$ cat src/rtl/kinase_valve_sequencer.sv
// Valve sequencer for a two-lane microfluidic kinase chip: LOAD -> MIX -> FLUSH.
// Optional sieve drive is enabled by defining KVS_SIEVE_EN.
module kinase_valve_sequencer #(
  parameter int unsigned DIV_W = 16,
  parameter int unsigned STK_W = 8
) (
  input  logic             clk,
  input  logic             rst_n,
  input  logic             start,
  input  logic             abort,
  input  logic             lane_b,
  input  logic [DIV_W-1:0] step_div,
  input  logic [STK_W-1:0] load_stk,
  input  logic [STK_W-1:0] mix_stk,
  input  logic [STK_W-1:0] flush_stk,
  output logic             busy,
  output logic             done,
  output logic [12:0]      c_valve,
  output logic [3:0]       s_valve,
  output logic [4:0]       p_valve
);

  localparam int unsigned PH_W = 3;
  localparam int unsigned CV_W = 13;
  localparam int unsigned PV_W = 5;

  typedef enum logic [1:0] {
    S_IDLE  = 2'd0,
    S_LOAD  = 2'd1,
    S_MIX   = 2'd2,
    S_FLUSH = 2'd3
  } state_e;

  state_e            state_q, state_d;
  logic              lane_q, lane_d;
  logic [DIV_W-1:0]  div_q, div_d;
  logic [STK_W-1:0]  load_q, load_d;
  logic [STK_W-1:0]  mix_q, mix_d;
  logic [STK_W-1:0]  flush_q, flush_d;
  logic              first_q, first_d;
  logic [DIV_W-1:0]  div_cnt_q, div_cnt_d;
  logic [PH_W-1:0]   ph_q, ph_d;
  logic [STK_W-1:0]  stk_cnt_q, stk_cnt_d;
  logic              busy_q, busy_d;
  logic              done_q, done_d;
  logic [CV_W-1:0]   c_valve_q, c_valve_d;
  logic [PV_W-1:0]   p_valve_q, p_valve_d;

  logic [STK_W-1:0]  cur_stk;
  logic [STK_W-1:0]  nxt_stk;
  logic              run;
  logic              tick;

  function automatic logic [PH_W-1:0] ph_pat(input logic [PH_W-1:0] idx);
    case (idx)
      3'd0:    ph_pat = 3'b110;
      3'd1:    ph_pat = 3'b100;
      3'd2:    ph_pat = 3'b101;
      3'd3:    ph_pat = 3'b001;
      3'd4:    ph_pat = 3'b011;
      3'd5:    ph_pat = 3'b010;
      default: ph_pat = 3'b111;
    endcase
  endfunction

  function automatic logic [STK_W-1:0] phase_stk(input state_e s, input logic [STK_W-1:0] l,
                                                 input logic [STK_W-1:0] m,
                                                 input logic [STK_W-1:0] f);
    case (s)
      S_LOAD:  phase_stk = l;
      S_MIX:   phase_stk = m;
      S_FLUSH: phase_stk = f;
      default: phase_stk = '0;
    endcase
  endfunction

  function automatic state_e next_phase(input state_e s);
    case (s)
      S_LOAD:  next_phase = S_MIX;
      S_MIX:   next_phase = S_FLUSH;
      default: next_phase = S_IDLE;
    endcase
  endfunction

  // Sequencing, step divider and output decode.
  always_comb begin
    state_d   = state_q;
    lane_d    = lane_q;
    div_d     = div_q;
    load_d    = load_q;
    mix_d     = mix_q;
    flush_d   = flush_q;
    first_d   = 1'b0;
    div_cnt_d = div_cnt_q;
    ph_d      = ph_q;
    stk_cnt_d = stk_cnt_q;
    done_d    = 1'b0;

    cur_stk = phase_stk(state_q, load_q, mix_q, flush_q);
    // The first run cycle primes the divider, so it never ticks.
    run     = (state_q != S_IDLE) && !first_q && (cur_stk != '0);
    tick    = run && (div_cnt_q == div_q);

    if (state_q == S_IDLE) begin
      if (start && !abort) begin
        state_d   = S_LOAD;
        lane_d    = lane_b;
        div_d     = step_div;
        load_d    = load_stk;
        mix_d     = mix_stk;
        flush_d   = flush_stk;
        first_d   = 1'b1;
        div_cnt_d = '0;
        ph_d      = '0;
        stk_cnt_d = '0;
      end
    end else if (abort) begin
      state_d   = S_IDLE;
      div_cnt_d = '0;
      ph_d      = '0;
      stk_cnt_d = '0;
    end else if (cur_stk == '0 ||
                 (tick && ph_q == 3'd5 && (stk_cnt_q + STK_W'(1)) == cur_stk)) begin
      state_d   = next_phase(state_q);
      done_d    = (state_q == S_FLUSH);
      div_cnt_d = '0;
      ph_d      = '0;
      stk_cnt_d = '0;
    end else if (tick) begin
      div_cnt_d = '0;
      if (ph_q == 3'd5) begin
        ph_d      = '0;
        stk_cnt_d = stk_cnt_q + STK_W'(1);
      end else begin
        ph_d = ph_q + PH_W'(1);
      end
    end else if (run) begin
      div_cnt_d = div_cnt_q + DIV_W'(1);
    end

    nxt_stk   = phase_stk(state_d, load_d, mix_d, flush_d);
    busy_d    = (state_d != S_IDLE);
    c_valve_d = '1;
    p_valve_d = '1;
    case (state_d)
      S_LOAD: begin
        if (lane_d) c_valve_d[5:3] = 3'b000;
        else        c_valve_d[2:0] = 3'b000;
      end
      S_MIX:   c_valve_d[12:8] = 5'b00000;
      S_FLUSH: begin
        if (lane_d) c_valve_d[7] = 1'b0;
        else        c_valve_d[6] = 1'b0;
      end
      default: ;
    endcase
    if (state_d != S_IDLE) begin
      p_valve_d[3] = lane_d;
      p_valve_d[4] = ~lane_d;
      if (nxt_stk != '0) p_valve_d[2:0] = ph_pat(ph_d);
    end
  end

  always_ff @(posedge clk or negedge rst_n) begin
    if (!rst_n) begin
      state_q   <= S_IDLE;
      lane_q    <= 1'b0;
      div_q     <= '0;
      load_q    <= '0;
      mix_q     <= '0;
      flush_q   <= '0;
      first_q   <= 1'b0;
      div_cnt_q <= '0;
      ph_q      <= '0;
      stk_cnt_q <= '0;
      busy_q    <= 1'b0;
      done_q    <= 1'b0;
      c_valve_q <= '1;
      p_valve_q <= '1;
    end else begin
      state_q   <= state_d;
      lane_q    <= lane_d;
      div_q     <= div_d;
      load_q    <= load_d;
      mix_q     <= mix_d;
      flush_q   <= flush_d;
      first_q   <= first_d;
      div_cnt_q <= div_cnt_d;
      ph_q      <= ph_d;
      stk_cnt_q <= stk_cnt_d;
      busy_q    <= busy_d;
      done_q    <= done_d;
      c_valve_q <= c_valve_d;
      p_valve_q <= p_valve_d;
    end
  end

  assign busy    = busy_q;
  assign done    = done_q;
  assign c_valve = c_valve_q;
  assign p_valve = p_valve_q;

`ifdef KVS_SIEVE_EN
  logic [3:0] s_valve_q, s_valve_d;

  // Sieve engaged while sample is being loaded or mixed.
  always_comb begin
    s_valve_d = 4'b0000;
    if (state_d == S_LOAD || state_d == S_MIX) s_valve_d = 4'b1111;
  end

  always_ff @(posedge clk or negedge rst_n) begin
    if (!rst_n) s_valve_q <= 4'b0000;
    else        s_valve_q <= s_valve_d;
  end

  assign s_valve = s_valve_q;
`else
  assign s_valve = 4'b0000;
`endif

endmodule
$ cat config.mk
export PLATFORM = ihp-sg13g2
export DESIGN_NAME = kinase_valve_sequencer
export DESIGN_NICKNAME = d
export VERILOG_FILES = /design/src/rtl/kinase_valve_sequencer.sv
export SDC_FILE = /design/constraint.sdc
export NUM_CORES = 1
export LEC_CHECK = 0
export ABC_AREA = 1
export BUFFER_PORTS_ARGS = -buffer_cell sg13g2_buf_2
export CORE_MARGIN = 18
export CORE_UTILIZATION = 32
export CTS_CLUSTER_SIZE = 5
export DETAILED_ROUTE_END_ITERATION = 6
export PLACE_DENSITY = 0.5
export SYNTH_ARGS = -nofsm -noshare
export SYNTH_HDL_FRONTEND = slang
export SYNTH_SLANG_ARGS = --single-unit
$ cat constraint.sdc
create_clock -name clk -period 2.3 [get_ports clk]
set_input_delay 0.23 -clock clk [delete_from_list [all_inputs] [get_ports clk]]
set_output_delay 0.23 -clock clk [all_outputs]
set_load 0.01 [all_outputs]
$ cat ihp-sg13g2_excerpts/config.mk
# From ihp-sg13g2/config.mk (excerpt)
# A value set with ?= is a default, which the design's own settings replace.
export DONT_USE_CELLS += \
sg13g2_lgcp_1 \
sg13g2_sighold \
sg13g2_slgcp_1 \
sg13g2_dfrbp_2
export MIN_ROUTING_LAYER    ?= Metal2
export MAX_ROUTING_LAYER    ?= Metal5
$ cat ihp-sg13g2_excerpts/tech.lef
# From ihp-sg13g2/lef/sg13g2_tech.lef (excerpt)
LAYER Metal2
  TYPE ROUTING ;
  DIRECTION VERTICAL ;
  PITCH 0.48 ;
  WIDTH 0.20 ;
END Metal2
LAYER Metal3
  TYPE ROUTING ;
  DIRECTION HORIZONTAL ;
  PITCH 0.42 ;
  WIDTH 0.20 ;
END Metal3
LAYER Metal4
  TYPE ROUTING ;
  DIRECTION VERTICAL ;
  PITCH 0.48 ;
  WIDTH 0.20 ;
END Metal4
LAYER Metal5
  TYPE ROUTING ;
  DIRECTION HORIZONTAL ;
  PITCH 0.42 ;
  WIDTH 0.20 ;
END Metal5
# From ihp-sg13g2/lef/sg13g2_stdcell.lef (excerpt)
SITE CoreSite
  CLASS CORE ;
  SIZE 0.48 BY 3.78 ;
END CoreSite
$ cat ihp-sg13g2_excerpts/setRC.tcl
# From ihp-sg13g2/setRC.tcl (excerpt)
# Resistance in kohm and capacitance in pF, per um of wire. Final timing uses extracted values instead.
set_layer_rc -layer Metal2 -resistance 2.53519E-03 -capacitance 1.69121E-04
set_layer_rc -layer Metal3 -resistance 1.54329E-03 -capacitance 1.82832E-04
set_layer_rc -layer Metal4 -resistance 6.31424E-04 -capacitance 1.66454E-04
set_layer_rc -layer Metal5 -resistance 6.84051E-04 -capacitance 8.57431E-05
set_wire_rc -signal -resistance 2.07259E-03 -capacitance 1.73072E-04
set_wire_rc -clock -resistance 2.48603E-03 -capacitance 1.44812E-04
$ cat ihp-sg13g2_excerpts/cells.lib
/* Excerpt of the cell library that the flow read, with its values unchanged. It holds, for a
   selection of cell families, the type with the most instances after synthesis of run 1. It also
   covers part of the worst setup path after synthesis of run 1. Delay tables are given for some
   arcs of that path, cut to the rows and columns near its slews and loads. Further tables are
   examples, with their first few index points only. Everything else is left out. */
/* ihp-sg13g2/lib/sg13g2_stdcell_typ_1p20V_25C.lib */
library (sg13g2_stdcell_typ_1p20V_25C) {
  delay_model : table_lookup;
  capacitive_load_unit (1,pf);
  leakage_power_unit : "1pW";
  time_unit : "1ns";
  voltage_unit : "1V";
  nom_temperature : 25;
  nom_voltage : 1.2;
  operating_conditions (sg13g2_stdcell_typ_1p20V_25C) {
    process : 1;
    temperature : 25;
    voltage : 1.2;
  }
  lu_table_template (TIMING_DELAY_7x7ds1) {
    variable_1 : input_net_transition;
    variable_2 : total_output_net_capacitance;
  }
  power_lut_template (passive_POWER_7x1ds1) {
    variable_1 : input_transition_time;
  }
  cell (sg13g2_buf_16) {
    area : 45.36;
    pin (X) {
      direction : "output";
      function : "A";
      max_capacitance : 4.8;
      timing () {
        related_pin : "A";
        timing_sense : positive_unate;
        timing_type : combinational;
        cell_rise (TIMING_DELAY_7x7ds1) {
          index_1 ("0.0186, 0.0966");
          index_2 ("0.001, 0.3744");
          values ( \
            "0.0559696, 0.129942", \
            "0.09361, 0.168776" \
          );
        }
      }
    }
    pin (A) {
      direction : "input";
      capacitance : 0.0170499;
    }
  }
  cell (sg13g2_dfrbpq_1) {
    area : 48.9888;
    cell_leakage_power : 510.516;
    pin (Q) {
      direction : "output";
      function : "IQ";
      max_capacitance : 0.3;
      timing () {
        related_pin : "CLK";
        timing_sense : non_unate;
        timing_type : rising_edge;
        cell_rise (TIMING_DELAY_7x7ds1) {
          index_1 ("0.0186, 0.0966, 0.174");
          index_2 ("0.001, 0.0234, 0.039");
          values ( \
            "0.156312, 0.221556, 0.264872", \
            "0.193883, 0.259702, 0.303134", \
            "0.219552, 0.28525, 0.328671" \
          );
        }
      }
    }
    pin (CLK) {
      direction : "input";
      capacitance : 0.00276968;
      internal_power () {
        rise_power (passive_POWER_7x1ds1) {
          index_1 ("0.0186, 0.0966");
          values ( \
            "0.0110468, 0.0106605" \
          );
        }
      }
    }
    pin (D) {
      direction : "input";
      capacitance : 0.00141962;
    }
    pin (RESET_B) {
      direction : "input";
      capacitance : 0.00508666;
    }
    ff (IQ,IQN) {
      clear : "RESET_B'";
      clocked_on : "CLK";
      next_state : "D";
    }
  }
  cell (sg13g2_inv_1) {
    area : 5.4432;
    cell_leakage_power : 63.0032;
    pin (Y) {
      direction : "output";
      function : "!(A)";
      max_capacitance : 0.3;
    }
    pin (A) {
      direction : "input";
      capacitance : 0.00286745;
    }
  }
  cell (sg13g2_inv_4) {
    area : 10.8864;
    pin (Y) {
      direction : "output";
      function : "!(A)";
      max_capacitance : 1.2;
      timing () {
        related_pin : "A";
        timing_sense : negative_unate;
        timing_type : combinational;
        cell_rise (TIMING_DELAY_7x7ds1) {
          index_1 ("0.0186, 0.0966, 0.174");
          index_2 ("0.001, 0.0936, 0.156");
          values ( \
            "0.01671, 0.0844096, 0.127816", \
            "0.031066, 0.126824, 0.17191", \
            "0.0379709, 0.16034, 0.210845" \
          );
        }
      }
    }
    pin (A) {
      direction : "input";
      capacitance : 0.0112211;
    }
  }
  cell (sg13g2_mux2_1) {
    area : 18.144;
    cell_leakage_power : 246.339;
    pin (X) {
      direction : "output";
      function : "(!S*A0)+(S*A1)";
      max_capacitance : 0.3;
    }
    pin (A0) {
      direction : "input";
      capacitance : 0.00278055;
    }
    pin (A1) {
      direction : "input";
      capacitance : 0.00288461;
    }
    pin (S) {
      direction : "input";
      capacitance : 0.00505031;
    }
  }
  cell (sg13g2_nand2_1) {
    area : 7.2576;
    cell_leakage_power : 81.2456;
    pin (Y) {
      direction : "output";
      function : "!(A*B)";
      max_capacitance : 0.3;
    }
    pin (A) {
      direction : "input";
      capacitance : 0.00288593;
    }
    pin (B) {
      direction : "input";
      capacitance : 0.00297812;
    }
  }
  cell (sg13g2_nand4_1) {
    area : 10.8864;
    pin (Y) {
      direction : "output";
      function : "!(A*B*C*D)";
      max_capacitance : 0.3;
      timing () {
        related_pin : "A";
        timing_sense : negative_unate;
        timing_type : combinational;
        cell_fall (TIMING_DELAY_7x7ds1) {
          index_1 ("0.0186, 0.0966, 0.174");
          index_2 ("0.001, 0.0234");
          values ( \
            "0.0571422, 0.23621", \
            "0.0832838, 0.269501", \
            "0.101703, 0.302745" \
          );
        }
      }
    }
    pin (A) {
      direction : "input";
      capacitance : 0.00287103;
    }
    pin (B) {
      direction : "input";
      capacitance : 0.00301034;
    }
    pin (C) {
      direction : "input";
      capacitance : 0.00302907;
    }
    pin (D) {
      direction : "input";
      capacitance : 0.00299934;
    }
  }
  cell (sg13g2_nor2_1) {
    area : 7.2576;
    cell_leakage_power : 82.9235;
    pin (Y) {
      direction : "output";
      function : "!(A+B)";
      max_capacitance : 0.3;
    }
    pin (A) {
      direction : "input";
      capacitance : 0.00304068;
    }
    pin (B) {
      direction : "input";
      capacitance : 0.00291906;
    }
  }
  cell (sg13g2_nor2_2) {
    area : 10.8864;
    pin (Y) {
      direction : "output";
      function : "!(A+B)";
      max_capacitance : 0.3;
      timing () {
        related_pin : "B";
        timing_sense : negative_unate;
        timing_type : combinational;
        cell_rise (TIMING_DELAY_7x7ds1) {
          index_1 ("0.0186, 0.0966, 0.174");
          index_2 ("0.001, 0.0234, 0.039");
          values ( \
            "0.0310609, 0.0993172, 0.144975", \
            "0.0515849, 0.133242, 0.179925", \
            "0.062146, 0.161613, 0.212425" \
          );
        }
      }
    }
    pin (A) {
      direction : "input";
      capacitance : 0.00580332;
    }
    pin (B) {
      direction : "input";
      capacitance : 0.00560432;
    }
  }
  cell (sg13g2_nor3_2) {
    area : 16.3296;
    pin (Y) {
      direction : "output";
      function : "!(A+B+C)";
      max_capacitance : 0.6;
      timing () {
        related_pin : "C";
        timing_sense : negative_unate;
        timing_type : combinational;
        cell_rise (TIMING_DELAY_7x7ds1) {
          index_1 ("0.0186, 0.0966, 0.174");
          index_2 ("0.001, 0.0468");
          values ( \
            "0.0462979, 0.253526", \
            "0.0695274, 0.282839", \
            "0.0837911, 0.313448" \
          );
        }
      }
    }
    pin (A) {
      direction : "input";
      capacitance : 0.00575969;
    }
    pin (B) {
      direction : "input";
      capacitance : 0.0057518;
    }
    pin (C) {
      direction : "input";
      capacitance : 0.00557185;
    }
  }
  cell (sg13g2_o21ai_1) {
    area : 9.072;
    pin (Y) {
      direction : "output";
      function : "!((A1+A2)*B1)";
      max_capacitance : 0.3;
      timing () {
        related_pin : "A2";
        timing_sense : negative_unate;
        timing_type : combinational;
        cell_rise (TIMING_DELAY_7x7ds1) {
          index_1 ("0.0186, 0.0966");
          index_2 ("0.001, 0.0234");
          values ( \
            "0.0584838, 0.216364", \
            "0.0878974, 0.251992" \
          );
        }
      }
    }
    pin (A1) {
      direction : "input";
      capacitance : 0.00337155;
    }
    pin (A2) {
      direction : "input";
      capacitance : 0.0033406;
    }
    pin (B1) {
      direction : "input";
      capacitance : 0.00320963;
    }
  }
}
; After elaboration in Yosys (flattened, before gate mapping)
; Cells that the tools add are included.
[totals]
regBits = 91
in_bits = 45
out_inout_bits = 24
word_cells = 103
[op_classes]
n_addsub = 3
eq_ne = 15
muxes = 48
n_bitwise = 1
n_reduce_logical = 22
[ops]
columns = operator, n
row1 = $mux 16, 6
row2 = $mux 8, 12
row3 = $pmux 8 s3, 2
row4 = $mux 3, 9
row5 = $pmux 3 s6, 1
row6 = $add 16x1->16 const B, 1
row7 = $eq 16x16->1, 1
row8 = $reduce_bool 8->1, 2
row9 = $mux 2, 5
row10 = $mux 5, 2
row11 = $eq 3x3->1 const B, 3
row12 = $mux 1, 9
row13 = $add 8x1->8 const B, 1
row14 = $eq 2x2->1 const B, 4
row15 = $eq 8x8->1, 1
row16 = $logic_not 8->1, 1
row17 = $reduce_bool 4->1, 2
row18 = $eq 3x2->1 const B, 2
row19 = $logic_and 1x1->1, 6
row20 = $mux 6, 1
row21 = $reduce_bool 5->1, 1
row22 = $eq 2x1->1 const B, 2
row23 = $pmux 2 s2, 1
row24 = $reduce_and 2->1, 2
row25 = other kinds (10), 12

; Longest topological paths before layout
; Gate-level depths: netlist of run 1.
[depth]
word_depth = 16
depth_mapped = 21
depth_no_buf = 20

; Least setup slack after synthesis of run 1
; Ideal clock, no wire load.
[synth_timing]
path_type = flip-flop to flip-flop
start = register stk_cnt_q[0]
end = register stk_cnt_q[1]
setup_ns = 0.127
arrival_time_ns = 1.526
required_time_ns = 2.173
setup_slack_ns = 0.647
path_stages_with_launch = 19
path_buffers = 2
synth_period_minus_slack_ns = 1.653
path_cell_list = dfrbpq_1 buf_16 nand3_1 nor3_2 nand3_1 nand2_2 nand2_2 nand2_2 nand2_2 nor2_2 nand2_2 nand2_2 nor2_2 nand2_2 nand2_2 inv_4 nand4_1 buf_4 o21ai_1
[synth_between]
elab_chain_cells = 7
elab_cells_between_ends = 12
classes_between = add/sub: 1 / eq/ne: 1 / mux: 5 / reduce/logical: 5
[synth_lines]
columns = item, line
row1 = from (decl), 43  ; logic [STK_W-1:0] stk_cnt_q, stk_cnt_d;
row2 = from (signal assigned), 190  ; stk_cnt_q <= stk_cnt_d;
row3 = $add 8x1->8 (*), "123, 133"
row4 = $eq 8x8->1, 123  ; (tick && ph_q == 3'd5 && (stk_cnt_q + STK_W'(1)) == cur_stk)) begin
row5 = $logic_and 1x1->1, 123
row6 = $logic_or 1x1->1, 122  ; end else if (cur_stk == '0 ||
row7 = $mux 8, 122
row8 = $mux 8, 117  ; end else if (abort) begin
row9 = $mux 8, 104  ; if (state_q == S_IDLE) begin
; Mark *: on every way between the ends. The rest lies on a longest branch, timed or not. The select of a mux whose other input is x is not followed.
; A chain may end at the register's enable or synchronous reset.

; Worst setup path in the final report of run 1
[layout_timing]
start = register state_q[0]
end = register stk_cnt_q[3]
[layout_between]
elab_chain_cells = 11
elab_cells_between_ends = 22
classes_between = eq/ne: 5 / mux: 4 / reduce/logical: 13
[layout_lines]
columns = item, line
row1 = from (decl), 34  ; state_e state_q, state_d;
row2 = from (signal assigned), 181  ; state_q <= state_d;
row3 = $eq 2x2->1 / $eq 2x1->1 (equally long branches), 69  ; case (s)
row4 = $pmux 8 s3, 69
row5 = $reduce_bool 8->1, 101  ; run = (state_q != S_IDLE) && !first_q && (cur_stk != '0);
row6 = $logic_and 1x1->1, 101
row7 = $logic_and 1x1->1, 102  ; tick = run && (div_cnt_q == div_q);
row8 = $logic_and 1x1->1 (2 in a row), 123
row9 = $logic_or 1x1->1, 122
row10 = $mux 8, 122
row11 = $mux 8, 117
row12 = $mux 8, 104
; Parallel ways exist; a longest one is shown, timed or not.

; The excerpt's cells in the synthesized netlist of run 1
[synth_cells_by_type]
columns = cell, n, total_area_um2
row1 = nand2_1, 94, 682.2
row2 = dfrbpq_1, 83, 4066.1
row3 = inv_1, 57, 310.3
row4 = nor2_1, 50, 362.9
row5 = mux2_1, 29, 526.2
row6 = o21ai_1, 26, 235.9
row7 = nor2_2, 6, 65.3
row8 = nand4_1, 4, 43.5
row9 = nor3_2, 2, 32.7
row10 = inv_4, 2, 21.8
row11 = buf_16, 1, 45.4
row12 = other types (21), 170, 1754.5
row13 = all cells, 524, 8146.6

; Slew, load and delay along the worst setup path after synthesis of run 1
; Ideal clock, no wire load.
[synth_launch]
path_type = flip-flop to flip-flop
launch_clock_arrival_ns = 0.0000
[synth_path_arcs]
columns = cell, pins, edge_in_out, input_transition_ns, fanout, load_pF, arc_delay_ns
row1 = dfrbpq_1, CLK -> Q, rise -> rise, 0.0000, 1, 0.0173, 0.1948
row2 = buf_16, A -> X, rise -> rise, 0.0798, 8, 0.0270, 0.0908
row3 = nand3_1, A -> Y, rise -> fall, 0.0236, 3, 0.0133, 0.1209
row4 = nor3_2, C -> Y, fall -> rise, 0.1352, 3, 0.0088, 0.1141
row5 = nand3_1, A -> Y, rise -> fall, 0.1070, 4, 0.0143, 0.1606
row6 = nand2_2, A -> Y, fall -> rise, 0.1479, 2, 0.0086, 0.0626
row7 = nand2_2, A -> Y, rise -> fall, 0.0508, 2, 0.0083, 0.0538
row8 = nand2_2, A -> Y, fall -> rise, 0.0426, 1, 0.0057, 0.0337
row9 = nand2_2, A -> Y, rise -> fall, 0.0310, 1, 0.0055, 0.0412
row10 = nor2_2, B -> Y, fall -> rise, 0.0332, 1, 0.0060, 0.0506
row11 = nand2_2, B -> Y, rise -> fall, 0.0453, 4, 0.0140, 0.0713
row12 = nand2_2, A -> Y, fall -> rise, 0.0624, 3, 0.0112, 0.0486
row13 = nor2_2, B -> Y, rise -> fall, 0.0466, 5, 0.0229, 0.0609
row14 = nand2_2, A -> Y, fall -> rise, 0.0469, 3, 0.0115, 0.0444
row15 = nand2_2, A -> Y, rise -> fall, 0.0478, 3, 0.0167, 0.0728
row16 = inv_4, A -> Y, fall -> rise, 0.0652, 7, 0.0207, 0.0432
row17 = nand4_1, A -> Y, rise -> fall, 0.0365, 1, 0.0036, 0.0837
row18 = buf_4, A -> X, fall -> fall, 0.0825, 8, 0.0252, 0.1101
row19 = o21ai_1, A2 -> Y, fall -> rise, 0.0359, 1, 0.0014, 0.0679
[synth_capture]
arrival_time_ns = 1.5260
required_time_ns = 2.1727
setup_slack_ns = 0.6467

==> flow_metrics.py, run 1 <==
metrics = {
    "placed_design": {
        "hpwlAfterDp_um": 12300,
        "gp_congestion": 0.505,
        "portBuffers": 64,
    },
    "final_layout": {
        "syn_to_final_growth_pct": 17.0,
        "seq_area_mm2": 0.00407,
        "diodes": 0,
        "n_fill_cell": 1577,
        "final_util_pct": 38.7,
        "nNetsFinal": 661,
        "drive_gt1_share_pct": 18.5,
        "multi_input_area_mm2": 0.00342,
    },
    "global_route": {
        "grt_pass1_wl_um": 24300,
        "grtUsageTotal_pct": 5.54,
        "antenna_found_initial": 0,
        "gr-total-overflow": 0,
        "grt_pass1_vias": 3865,
        "grt_max_degree": 17,
    },
    "power": {
        "leakage_uw": 0.992,
        "power_density_mw_per_mm2": 596,
        "peakVddDrop_uv": 8850,
    },
    "synth": {
        "syn_inst": 524,
        "yosys_warnings": 1,
        "avgSynthCellArea_um2": 15.5,
        "syn_area_mm2": 0.00815,
        "ys_types": 32,
        "synth_seq_area_share_pct": 49.9,
        "synth-seq-cells": 83,
    },
    "detailed_routing": {
        "firstDrtPassIters": 4,
        "antenna_left": 0,
        "wl_metal4_um": 134,
        "wl_metal3_um": 7120,
        "finalWirelength_um": 15300,
        "viasPerCell": 5.52,
        "wl_per_cell_um": 24.3,
        "via_count": 3463,
        "highest_layer": "Metal4",
        "route.detailed.drc": 0,
        "drt_iter0_drc": 143,
        "wl_metal2_um": 8000,
    },
    "timing": {
        "rsz0062_at_grt": "false",
        "drv_fanout": 1,
        "fin_crit_sh_pct": 87.3,
        "max-slew-margin-rel_pct": 87.5,
        "fin_skew_ns": 0.00526,
        "worst_pin_slew_ns": 0.314,
        "tns_ns": 0,
        "drv_slew": 0,
        "finalHoldViolCount": 0,
        "timing.fmax_mhz": 498,
        "post-route-min-period_ns": 2.01,
        "timing.final.setup_violations": 0,
    },
    "clocking": {
        "holdBufCountCts": 0,
        "clock_sinks": 83,
        "cts_max_level": 4,
        "clkTransAtPathRegs_ns": 0.03,
        "cts_tree": "built",
        "cts_root_buf": "buf_8",
        "cts_buffers": 17,
        "clk_latency_ns": 0.30,
        "clock_path_buffers": 2,
    },
    "worst_setup_path": {
        "r2r_slack_ns": 0.29,
        "worstSetupPathType": "register to register",
        "cp-end-kind": "register",
        "cp.arrival_ns": 2.17,
        "crit_path_start_kind": "register",
        "crit_start": "state_q[0]",
        "r2r_start": "state_q[0]",
        "critPathRequiredTime_ns": 2.46,
        "worstPathMaxFanout": 8,
    },
    "die": {
        "nWellTaps": 0,
        "io_pins": 69,
        "die_width_um": 196,
        "start_util_pct": 33.1,
        "dieHeight_um": 196,
        "core_area_mm2": 0.0246,
        "num_rows": 41,
        "die-area_mm2": 0.0382,
    },
    "job": {
        "maxCapViolations": 0,
    },
    "worst_hold_path": {
        "worst_hold_path_type": "input port to register",
        "hp-start": "step_div[12]",
    },
    "status": {
        "outcome": "finished, violations left",
        "violations": "max-fanout violations",
    },
}
repair_timing:
action	4_1_cts	5_1_grt
endpoints found under the setup margin	0	11
setup buffers	0	3
endpoints found under the hold margin	0	0
gates resized for setup	0	3
path summary, 6_finish.rpt:
| kind | endpoint | cells past startpoint |
|---|---|---|
| setup / recovery | stk_cnt_q[3] | 18 |
| hold / removal | div_q[12] | 3 |
| setup reg to reg | stk_cnt_q[3] | 18 |
| hold reg to reg | stk_cnt_q[4] | 2 |
| max in group asynchronous | div_q[13] | 4 |
| min in group asynchronous | load_q[3] | 2 |
synthesized netlist by cell type (all sizes together):
master | n | area, µm²
nand2 | 106 | 813
o21ai | 26 | 236
nor2b | 21 | 194
xor2 | 8 | 116
nor3 | 10 | 105
nand4 | 4 | 43.5
a22oi | 1 | 10.8
a21oi | 16 | 156
xnor2 | 14 | 203
nor4 | 8 | 87.1
inv | 62 | 354
mux2 | 29 | 526
a221oi | 1 | 14.5
a21o | 1 | 12.7
and2 | 1 | 9.07
buf | 26 | 305
dfrbpq | 83 | 4070
tielo | 1 | 7.26
nand3 | 35 | 318
nand2b | 15 | 142
nor2 | 56 | 428
layout by cell type, fill, tap and decap left out, types with 16 or more instances in the layout:
cell and instances:
nor2b_1 20, buf_16 16, dfrbpq_1 83, nor2_1 48, buf_2 66, buf_1 28, mux2_1 29, nand2_1 94
inv_1 70, nand3_1 35, o21ai_1 26
logic make-up after synthesis:
logic type             after synthesis  synth area share [%]
AND/OR/NAND/NOR                    256                  26.3
buffers and inverters               88                  8.08
flip-flops                          83                  49.9
AO/OA/AOI/OAI                       45                  5.28
multiplexers                        29                  6.46
XOR/XNOR                            22                  3.92
other                                1                0.0891
sequential cells by signal, summed over array words and instances, names as in the netlist:
register	flops
mix_q	8
load_q	8
stk_cnt_q	8
c_valve	5
flush_q	8
div_q	16
state_q	2
ph_q	3
lane_q	1
done	1
p_valve	5
busy	1
first_q	1
div_cnt_q	16
power by group:
| group | switching [µW] | internal [µW] |
|---|---|---|
| registers | 195 | 2590 |
| clock network | 475 | 1060 |
| logic | 767 | 597 |
| total | 1440 | 4240 |
layout make-up:
| type | count | area share, % |
|---|---|---|
| inverter | 62 | 3.71 |
| clock buffer | 17 | 7.86 |
| sequential | 83 | 42.7 |
| timing repair buffer | 96 | 8.81 |
| multi-input combinational | 352 | 35.9 |
| clock inverter | 13 | 0.742 |
| tie | 4 | 0.305 |
critical path: stages, from the launching register on:
cell and delay (ns):
dfrbpq_1 0.26, buf_1 0.19, nand3_1 0.15, nand2_1 0.07, nor2b_1 0.05, nand2_1 0.04
nor2_1 0.04, nand2_2 0.07, nand2_1 0.10, nor3_2 0.11, nand2_2 0.09, nand2_2 0.06
nor2_2 0.07, nand2_2 0.06, nand2_2 0.09, inv_4 0.06, nand4_1 0.11, buf_2 0.15
o21ai_1 0.10
through the flow:
| stage | setup slack [ns] | hold WS, ns | cells | total power (µW) | cell area, µm² |
|---|---|---|---|---|---|
| 2_1_floorplan | 0.647 | 0.277 | 527 | 3770 | 8170 |
| 3_3_place_gp | 0.286 | 0.297 | 594 | 4150 | 8660 |
| 3_5_place_dp | 0.217 | 0.300 | 594 | 4160 | 8660 |
| 4_1_cts | 0.211 | 0.0947 | 624 | 5710 | 9480 |
| 5_1_grt | 0.0176 | 0.0932 | 627 | 6000 | 9530 |
| 6_report | 0.293 | 0.115 | 627 | 5680 | 9530 |
per-layer routing:
layer / vias to the layer above / global-route usage [%]
Metal1: 1924 / -
Metal2: 1507 / 13.1
Metal3: 32 / 9.45
Metal4: 0 / 0.0576
Metal5: - / 0
Power figures use the tool's default switching activity.
==> run 2: changes to the inputs <==
--- a/config.mk
+++ b/config.mk
@@ -12,6 +12,8 @@
 export CTS_CLUSTER_SIZE = 5
 export DETAILED_ROUTE_END_ITERATION = 6
 export PLACE_DENSITY = 0.5
+export RECOVER_POWER = 100
+export REMOVE_ABC_BUFFERS = 1
 export SYNTH_ARGS = -nofsm -noshare
 export SYNTH_HDL_FRONTEND = slang
 export SYNTH_SLANG_ARGS = --single-unit
==> run 2 against run 1 <==
  * The flow still finishes with violations (max-fanout violations)
  * Clock power about the same
  * Non-clock buffer count decreased by 3
  * Worst setup slack got worse by 0.038 ns
  * Die area unchanged
  * Maximum frequency shrank 1.9%
  * Via count grew 1.1%
  * Power is 1.3% lower
  * Flip-flop and latch count is the same
  * Combinational power is 5% lower
  * Register-to-register slack lost 0.04 ns
  * Utilization shrank 0.49 points
  * Critical endpoint is now stk_cnt_q[1]
  * Clock skew is 0.012 ns higher
==> flow_metrics.py, run 2 (synthesized netlist as in run 1, its figures left out) <==
metrics = {
    "worst_setup_path": {
        "reg2regPathDepth": 18,
        "crit_path_start_kind": "register",
        "cp-end-kind": "register",
        "worstSetupPathType": "register to register",
        "rr_endpoint": "stk_cnt_q[1]",
        "critPathRequiredTime_ns": 2.48,
        "cpMostUsedCell": "nand2_1",
        "cpMaxStageDelayCell": "dfrbpq_1",
        "r2r_slack_ns": 0.25,
        "r2r_start": "state_q[1]",
        "worstPathMaxFanout": 8,
        "crit_chain": "buf_1 -> nand3_1 -> nand2_1 -> nor2_1 -> nand2_1 -> nor2_1 -> nand2_2 -> nand2_1 -> nor3_2 -> nand2_2 -> nand2_2 -> nor2_2 -> nand2_1 -> nand2_1 -> inv_4 -> nand4_1 -> buf_1 -> o21ai_1",
        "max_stage_delay_ns": 0.25,
        "cp.arrival_ns": 2.23,
    },
    "timing": {
        "worst_pin_slew_ns": 0.250,
        "drv_slew": 0,
        "tns_ns": 0,
        "fin_crit_sh_pct": 88.9,
        "fin_skew_ns": 0.0174,
        "drv_fanout": 1,
        "timing.final.setup_violations": 0,
        "post-route-min-period_ns": 2.05,
        "whs_ns": 0.107,
        "max-slew-margin-rel_pct": 90.0,
        "rsz0062_at_grt": "false",
        "finalHoldViolCount": 0,
        "timing.fmax_mhz": 489,
    },
    "die": {
        "num_rows": 41,
        "die_width_um": 196,
        "io_pins": 69,
        "dieHeight_um": 196,
        "die-area_mm2": 0.0382,
        "core_area_mm2": 0.0246,
        "start_util_pct": 33.1,
        "nWellTaps": 0,
    },
    "final_layout": {
        "top_regs": "div_cnt_q: 16 flops, div_q: 16 flops",
        "final_cell_mix": "nand2_1 (97), dfrbpq_1 (83), inv_1 (70)",
        "syn_to_final_growth_pct": 15.5,
        "layout_commonest_cell": "nand2_1",
        "nNetsFinal": 658,
        "drive_gt1_share_pct": 13.1,
        "final_cells": 624,
        "diodes": 0,
    },
    "clocking": {
        "clk_latency_ns": 0.31,
        "cts_buffers": 17,
        "clock_path_buffers": 2,
        "cts_tree": "built",
        "clock_sinks": 83,
        "cts_root_buf": "buf_8",
        "cts_max_level": 4,
        "clkTransAtPathRegs_ns": 0.03,
        "holdBufCountCts": 0,
    },
    "job": {
        "maxCapViolations": 0,
    },
    "worst_hold_path": {
        "worst_hold_path_type": "input port to register",
        "hp-start": "step_div[12]",
        "holdPathEnd": "div_q[12]",
        "hold_depth": 3,
    },
    "global_route": {
        "grt_pass1_vias": 3810,
        "grt_pass1_wl_um": 23700,
        "grt_max_degree": 17,
        "gr-total-overflow": 0,
        "antenna_found_initial": 0,
        "grtUsageTotal_pct": 5.42,
    },
    "status": {
        "violations": "max-fanout violations",
        "outcome": "finished, violations left",
    },
    "detailed_routing": {
        "via_count": 3501,
        "route.detailed.drc": 0,
        "antenna_left": 0,
        "finalWirelength_um": 14900,
        "firstDrtPassIters": 4,
        "drt_iter0_drc": 125,
        "wl_per_cell_um": 23.9,
        "viasPerCell": 5.61,
    },
    "placed_design": {
        "portBuffers": 64,
        "dp.cells": 593,
        "hpwlAfterDp_um": 12100,
        "gp_congestion": 0.532,
    },
    "power": {
        "peakVddDrop_uv": 11900,
        "leakage_uw": 0.994,
        "power_density_mw_per_mm2": 596,
    },
}
-- run 2: cell count changes in the layout (fill, tap and decap cells not counted), sizes merged --
| cell | change |
|---|---|
| buf | -3 |
-- run 2: cell type report --
| type | instances | area [µm²] |
|---|---|---|
| Tie cell | 4 | 29.0 |
| Clock buffer | 17 | 749 |
| Fill cell | 1583 | 15200 |
| Timing Repair Buffer | 93 | 753 |
| Multi-Input combinational cell | 352 | 3390 |
| Inverter | 62 | 354 |
| Sequential cell | 83 | 4070 |
| Clock inverter | 13 | 70.8 |
-- run 2: through the flow --
| stage | power, µW | instance area, µm² | utilization, % | setup slack, ns |
|---|---|---|---|---|
| final | 5610 | 9410 | 38.2 | 0.255 |
| after global routing | 5930 | 9410 | 38.2 | 0.0331 |
| after floorplan | 3690 | 7860 | - | 0.0272 |
| after global placement | 4140 | 8650 | 35.1 | 0.193 |
| after detailed placement | 4150 | 8650 | 35.1 | 0.129 |
| after CTS | 5720 | 9470 | 38.5 | 0.132 |
-- run 2: timing repair --
item,in CTS,in global routing
resized for setup,0,0
setup buffers,0,1
endpoints found under the setup margin,0,8
-- run 2: worst max-delay path by stage --
stage,cells after the start,slack [ns],start,endpoint
2_1_floorplan,10,0.03,state_q[1],p_valve[0]
3_3_place_gp,17,0.19,state_q[0],stk_cnt_q[6]
3_5_place_dp,17,0.13,state_q[1],stk_cnt_q[7]
4_1_cts,17,0.13,state_q[1],stk_cnt_q[1]
5_1_grt,19,0.03,div_cnt_q[12],p_valve[1]
6_report,18,0.25,state_q[1],stk_cnt_q[1]
-- run 2: report_power, final --
part | switching, µW | total, µW | internal [µW]
sequential | 183 | 2770 | 2590
combinational | 750 | 1290 | 543
clock | 482 | 1540 | 1060
total | 1410 | 5610 | 4190
-- run 2: per-layer routing --
metal / wire, µm / vias to the layer above / GRT usage, % / share of wire (%)
Metal3: 7140 / 22 / 9.29 / 48
Metal5: 0 / - / 0 / 0
Metal2: 7720 / 1555 / 12.8 / 52
Metal1: - / 1924 / - / -
Metal4: 82 / 0 / 0 / 0.55
-- run 2: worst max-delay path: cells and delay by family (launching register included) --
kind | cells | cell delay (ns)
buffers and inverters | 3 | 0.38
AND/OR/NAND/NOR | 14 | 1.22
AO/OA/AOI/OAI | 1 | 0.08
flip-flops | 1 | 0.25
==> run 3: changes to the inputs <==
--- a/config.mk
+++ b/config.mk
@@ -9,6 +9,7 @@
 export BUFFER_PORTS_ARGS = -buffer_cell sg13g2_buf_2
 export CORE_MARGIN = 18
 export CORE_UTILIZATION = 32
+export CTS_BUF_LIST = sg13g2_buf_16
 export CTS_CLUSTER_SIZE = 5
 export DETAILED_ROUTE_END_ITERATION = 6
 export PLACE_DENSITY = 0.5
==> run 3 against run 2 <==
  * The flow still finishes with violations (max-fanout violations)
  * Clock power is essentially flat
  * First-iteration DRC count grew 13%
  * Via count grew 0.31%
  * Global-route usage is essentially flat
  * Hold slack gained 0.073 ns
  * Clock skew grew 0.0037 ns
  * Flip-flop and latch count is the same
  * Non-clock buffer count is the same
  * Combinational power is essentially flat
  * Power grew 0.37%
  * Critical path type unchanged
  * Largest cell class unchanged
  * Highest routed layer unchanged
==> flow_metrics.py, run 3 (synthesized netlist as in run 1, its figures left out) <==
metrics = {
    "placed_design": {
        "portBuffers": 64,
        "gp_congestion": 0.532,
        "hpwlAfterDp_um": 12100,
    },
    "worst_setup_path": {
        "critPathTopFamily": "simple AND/OR/NAND/NOR gates",
        "cp-end-kind": "register",
        "worstPathMaxFanout": 8,
        "r2r_slack_ns": 0.26,
        "r2r_start": "state_q[1]",
        "crit_path_start_kind": "register",
        "cpMostUsedCell": "nand2_1",
        "cp.arrival_ns": 2.13,
        "worstSetupPathType": "register to register",
        "path_buf_inv": 3,
        "critPathRequiredTime_ns": 2.40,
        "cpMaxStageDelayCell": "dfrbpq_1",
        "crit_start": "state_q[1]",
        "max_stage_delay_ns": 0.25,
        "crit_chain": "buf_1 -> nand3_1 -> nand2_1 -> nor2_1 -> nand2_1 -> nor2_1 -> nand2_2 -> nand2_1 -> nor3_2 -> nand2_2 -> nand2_2 -> nor2_2 -> nand2_1 -> nand2_1 -> inv_4 -> nand4_1 -> buf_1 -> o21ai_1",
    },
    "detailed_routing": {
        "wl_per_cell_um": 24.0,
        "firstDrtPassIters": 4,
        "via_count": 3512,
        "antenna_left": 0,
        "route.detailed.drc": 0,
        "finalWirelength_um": 14900,
        "viasPerCell": 5.63,
        "drt_iter0_drc": 141,
    },
    "timing": {
        "drv_slew": 0,
        "rsz0062_at_grt": "false",
        "fin_crit_sh_pct": 88.5,
        "max-slew-margin-rel_pct": 89.9,
        "tns_ns": 0,
        "timing.fmax_mhz": 491,
        "worst_pin_slew_ns": 0.253,
        "post-route-min-period_ns": 2.04,
        "fin_skew_ns": 0.0211,
        "drv_fanout": 1,
        "finalHoldViolCount": 0,
        "whs_ns": 0.181,
        "timing.final.setup_violations": 0,
    },
    "die": {
        "io_pins": 69,
        "num_rows": 41,
        "core_area_mm2": 0.0246,
        "die_width_um": 196,
        "die-area_mm2": 0.0382,
        "start_util_pct": 33.1,
        "dieHeight_um": 196,
        "nWellTaps": 0,
    },
    "clocking": {
        "cts_max_level": 4,
        "clk_latency_ns": 0.23,
        "cts_buffers": 17,
        "clock_sinks": 83,
        "holdBufCountCts": 0,
        "clock_path_buffers": 2,
        "clkTransAtPathRegs_ns": 0.03,
        "cts_root_buf": "buf_16",
        "post_cts_resized": 0,
        "cts_tree": "built",
    },
    "final_layout": {
        "diodes": 0,
        "top_regs": "div_cnt_q: 16 flops, div_q: 16 flops",
        "drive_gt1_share_pct": 13.1,
        "nNetsFinal": 658,
        "final_cell_mix": "nand2_1 (97), dfrbpq_1 (83), inv_1 (70)",
        "syn_to_final_growth_pct": 15.8,
        "layout_commonest_cell": "nand2_1",
    },
    "power": {
        "intPower_uw": 4220,
        "p_sw_uw": 1410,
        "seqPwrFrac_pct": 49.3,
        "power_density_mw_per_mm2": 597,
        "leakage_uw": 0.994,
        "combPwrFrac_pct": 22.9,
        "p_sw_share_pct": 25.1,
        "peakVddDrop_uv": 15000,
        "clkPwrFrac_pct": 27.8,
    },
    "global_route": {
        "grt_max_degree": 17,
        "gr-total-overflow": 0,
        "grtUsageTotal_pct": 5.43,
        "grt_pass1_vias": 3810,
        "antenna_found_initial": 0,
        "grt_pass1_wl_um": 23700,
    },
    "worst_hold_path": {
        "worst_hold_path_type": "input port to register",
        "hp-start": "step_div[12]",
    },
    "job": {
        "maxCapViolations": 0,
    },
    "status": {
        "outcome": "finished, violations left",
        "violations": "max-fanout violations",
    },
}
## run 3: changes by cell type in the layout (fill, tap and decap cells not counted)
cell    previous run  this run
buf_8              1         0
buf_16            16        17
## run 3: final timing paths
kind	to	depth (start not counted)
hold / removal	div_q[12]	3
setup / recovery	stk_cnt_q[1]	18
min in group asynchronous	div_q[0]	1
hold reg to reg	div_q[12]	2
max in group asynchronous	stk_cnt_q[2]	4
setup reg to reg	stk_cnt_q[1]	18
## run 3: worst reg2reg max path, stage delays in order, from the launching register on
cell	delay (ns)
dfrbpq_1	0.25
buf_1	0.13
nand3_1	0.05
nand2_1	0.07
nor2_1	0.13
nand2_1	0.08
nor2_1	0.09
nand2_2	0.12
nand2_1	0.09
nor3_2	0.05
nand2_2	0.05
nand2_2	0.06
nor2_2	0.13
nand2_1	0.12
nand2_1	0.13
inv_4	0.07
nand4_1	0.04
buf_1	0.18
o21ai_1	0.08
## run 3: timing repair
item                                    in CTS  in global routing
endpoints found under the setup margin       0                  8
setup buffers                                0                  1
hold endpoints to repair                     0                  0
## run 3: area by class of cell
type / count / area, µm²
Tie cell: 4 / 29.0
Sequential cell: 83 / 4070
Clock buffer: 17 / 771
Timing Repair Buffer: 93 / 753
Inverter: 62 / 354
Multi-Input combinational cell: 352 / 3390
Fill cell: 1579 / 15200
Clock inverter: 13 / 70.8
## run 3: metrics by stage
stage	std cells	worst slack [ns]	power, µW	instance area (µm²)	util, %
3_3_place_gp	593	0.193	4140	8650	35.1
4_1_cts	623	0.130	5740	9490	38.6
5_1_grt	624	0.0142	5950	9430	38.3
2_1_floorplan	501	0.0272	3690	7860	-
3_5_place_dp	593	0.129	4150	8650	35.1
6_report	624	0.264	5630	9430	38.3
## run 3: power groups by stage
stage          Clock [µW]  Sequential, µW  Combinational (µW)
6_report             1560            2770                1290
5_1_grt              1650            2820                1470
3_3_place_gp            0            2800                1340
2_1_floorplan           0            2730                 961
4_1_cts              1600            2790                1360
3_5_place_dp            0            2800                1350
## run 3: metal layers
metal	wire, µm	vias up	part of all wire, %	GRT usage (%)
Metal5	0	-	0	0
Metal4	116	0	0.78	0
Metal3	7120	25	48	9.40
Metal2	7710	1562	52	12.7
Metal1	-	1925	-	-
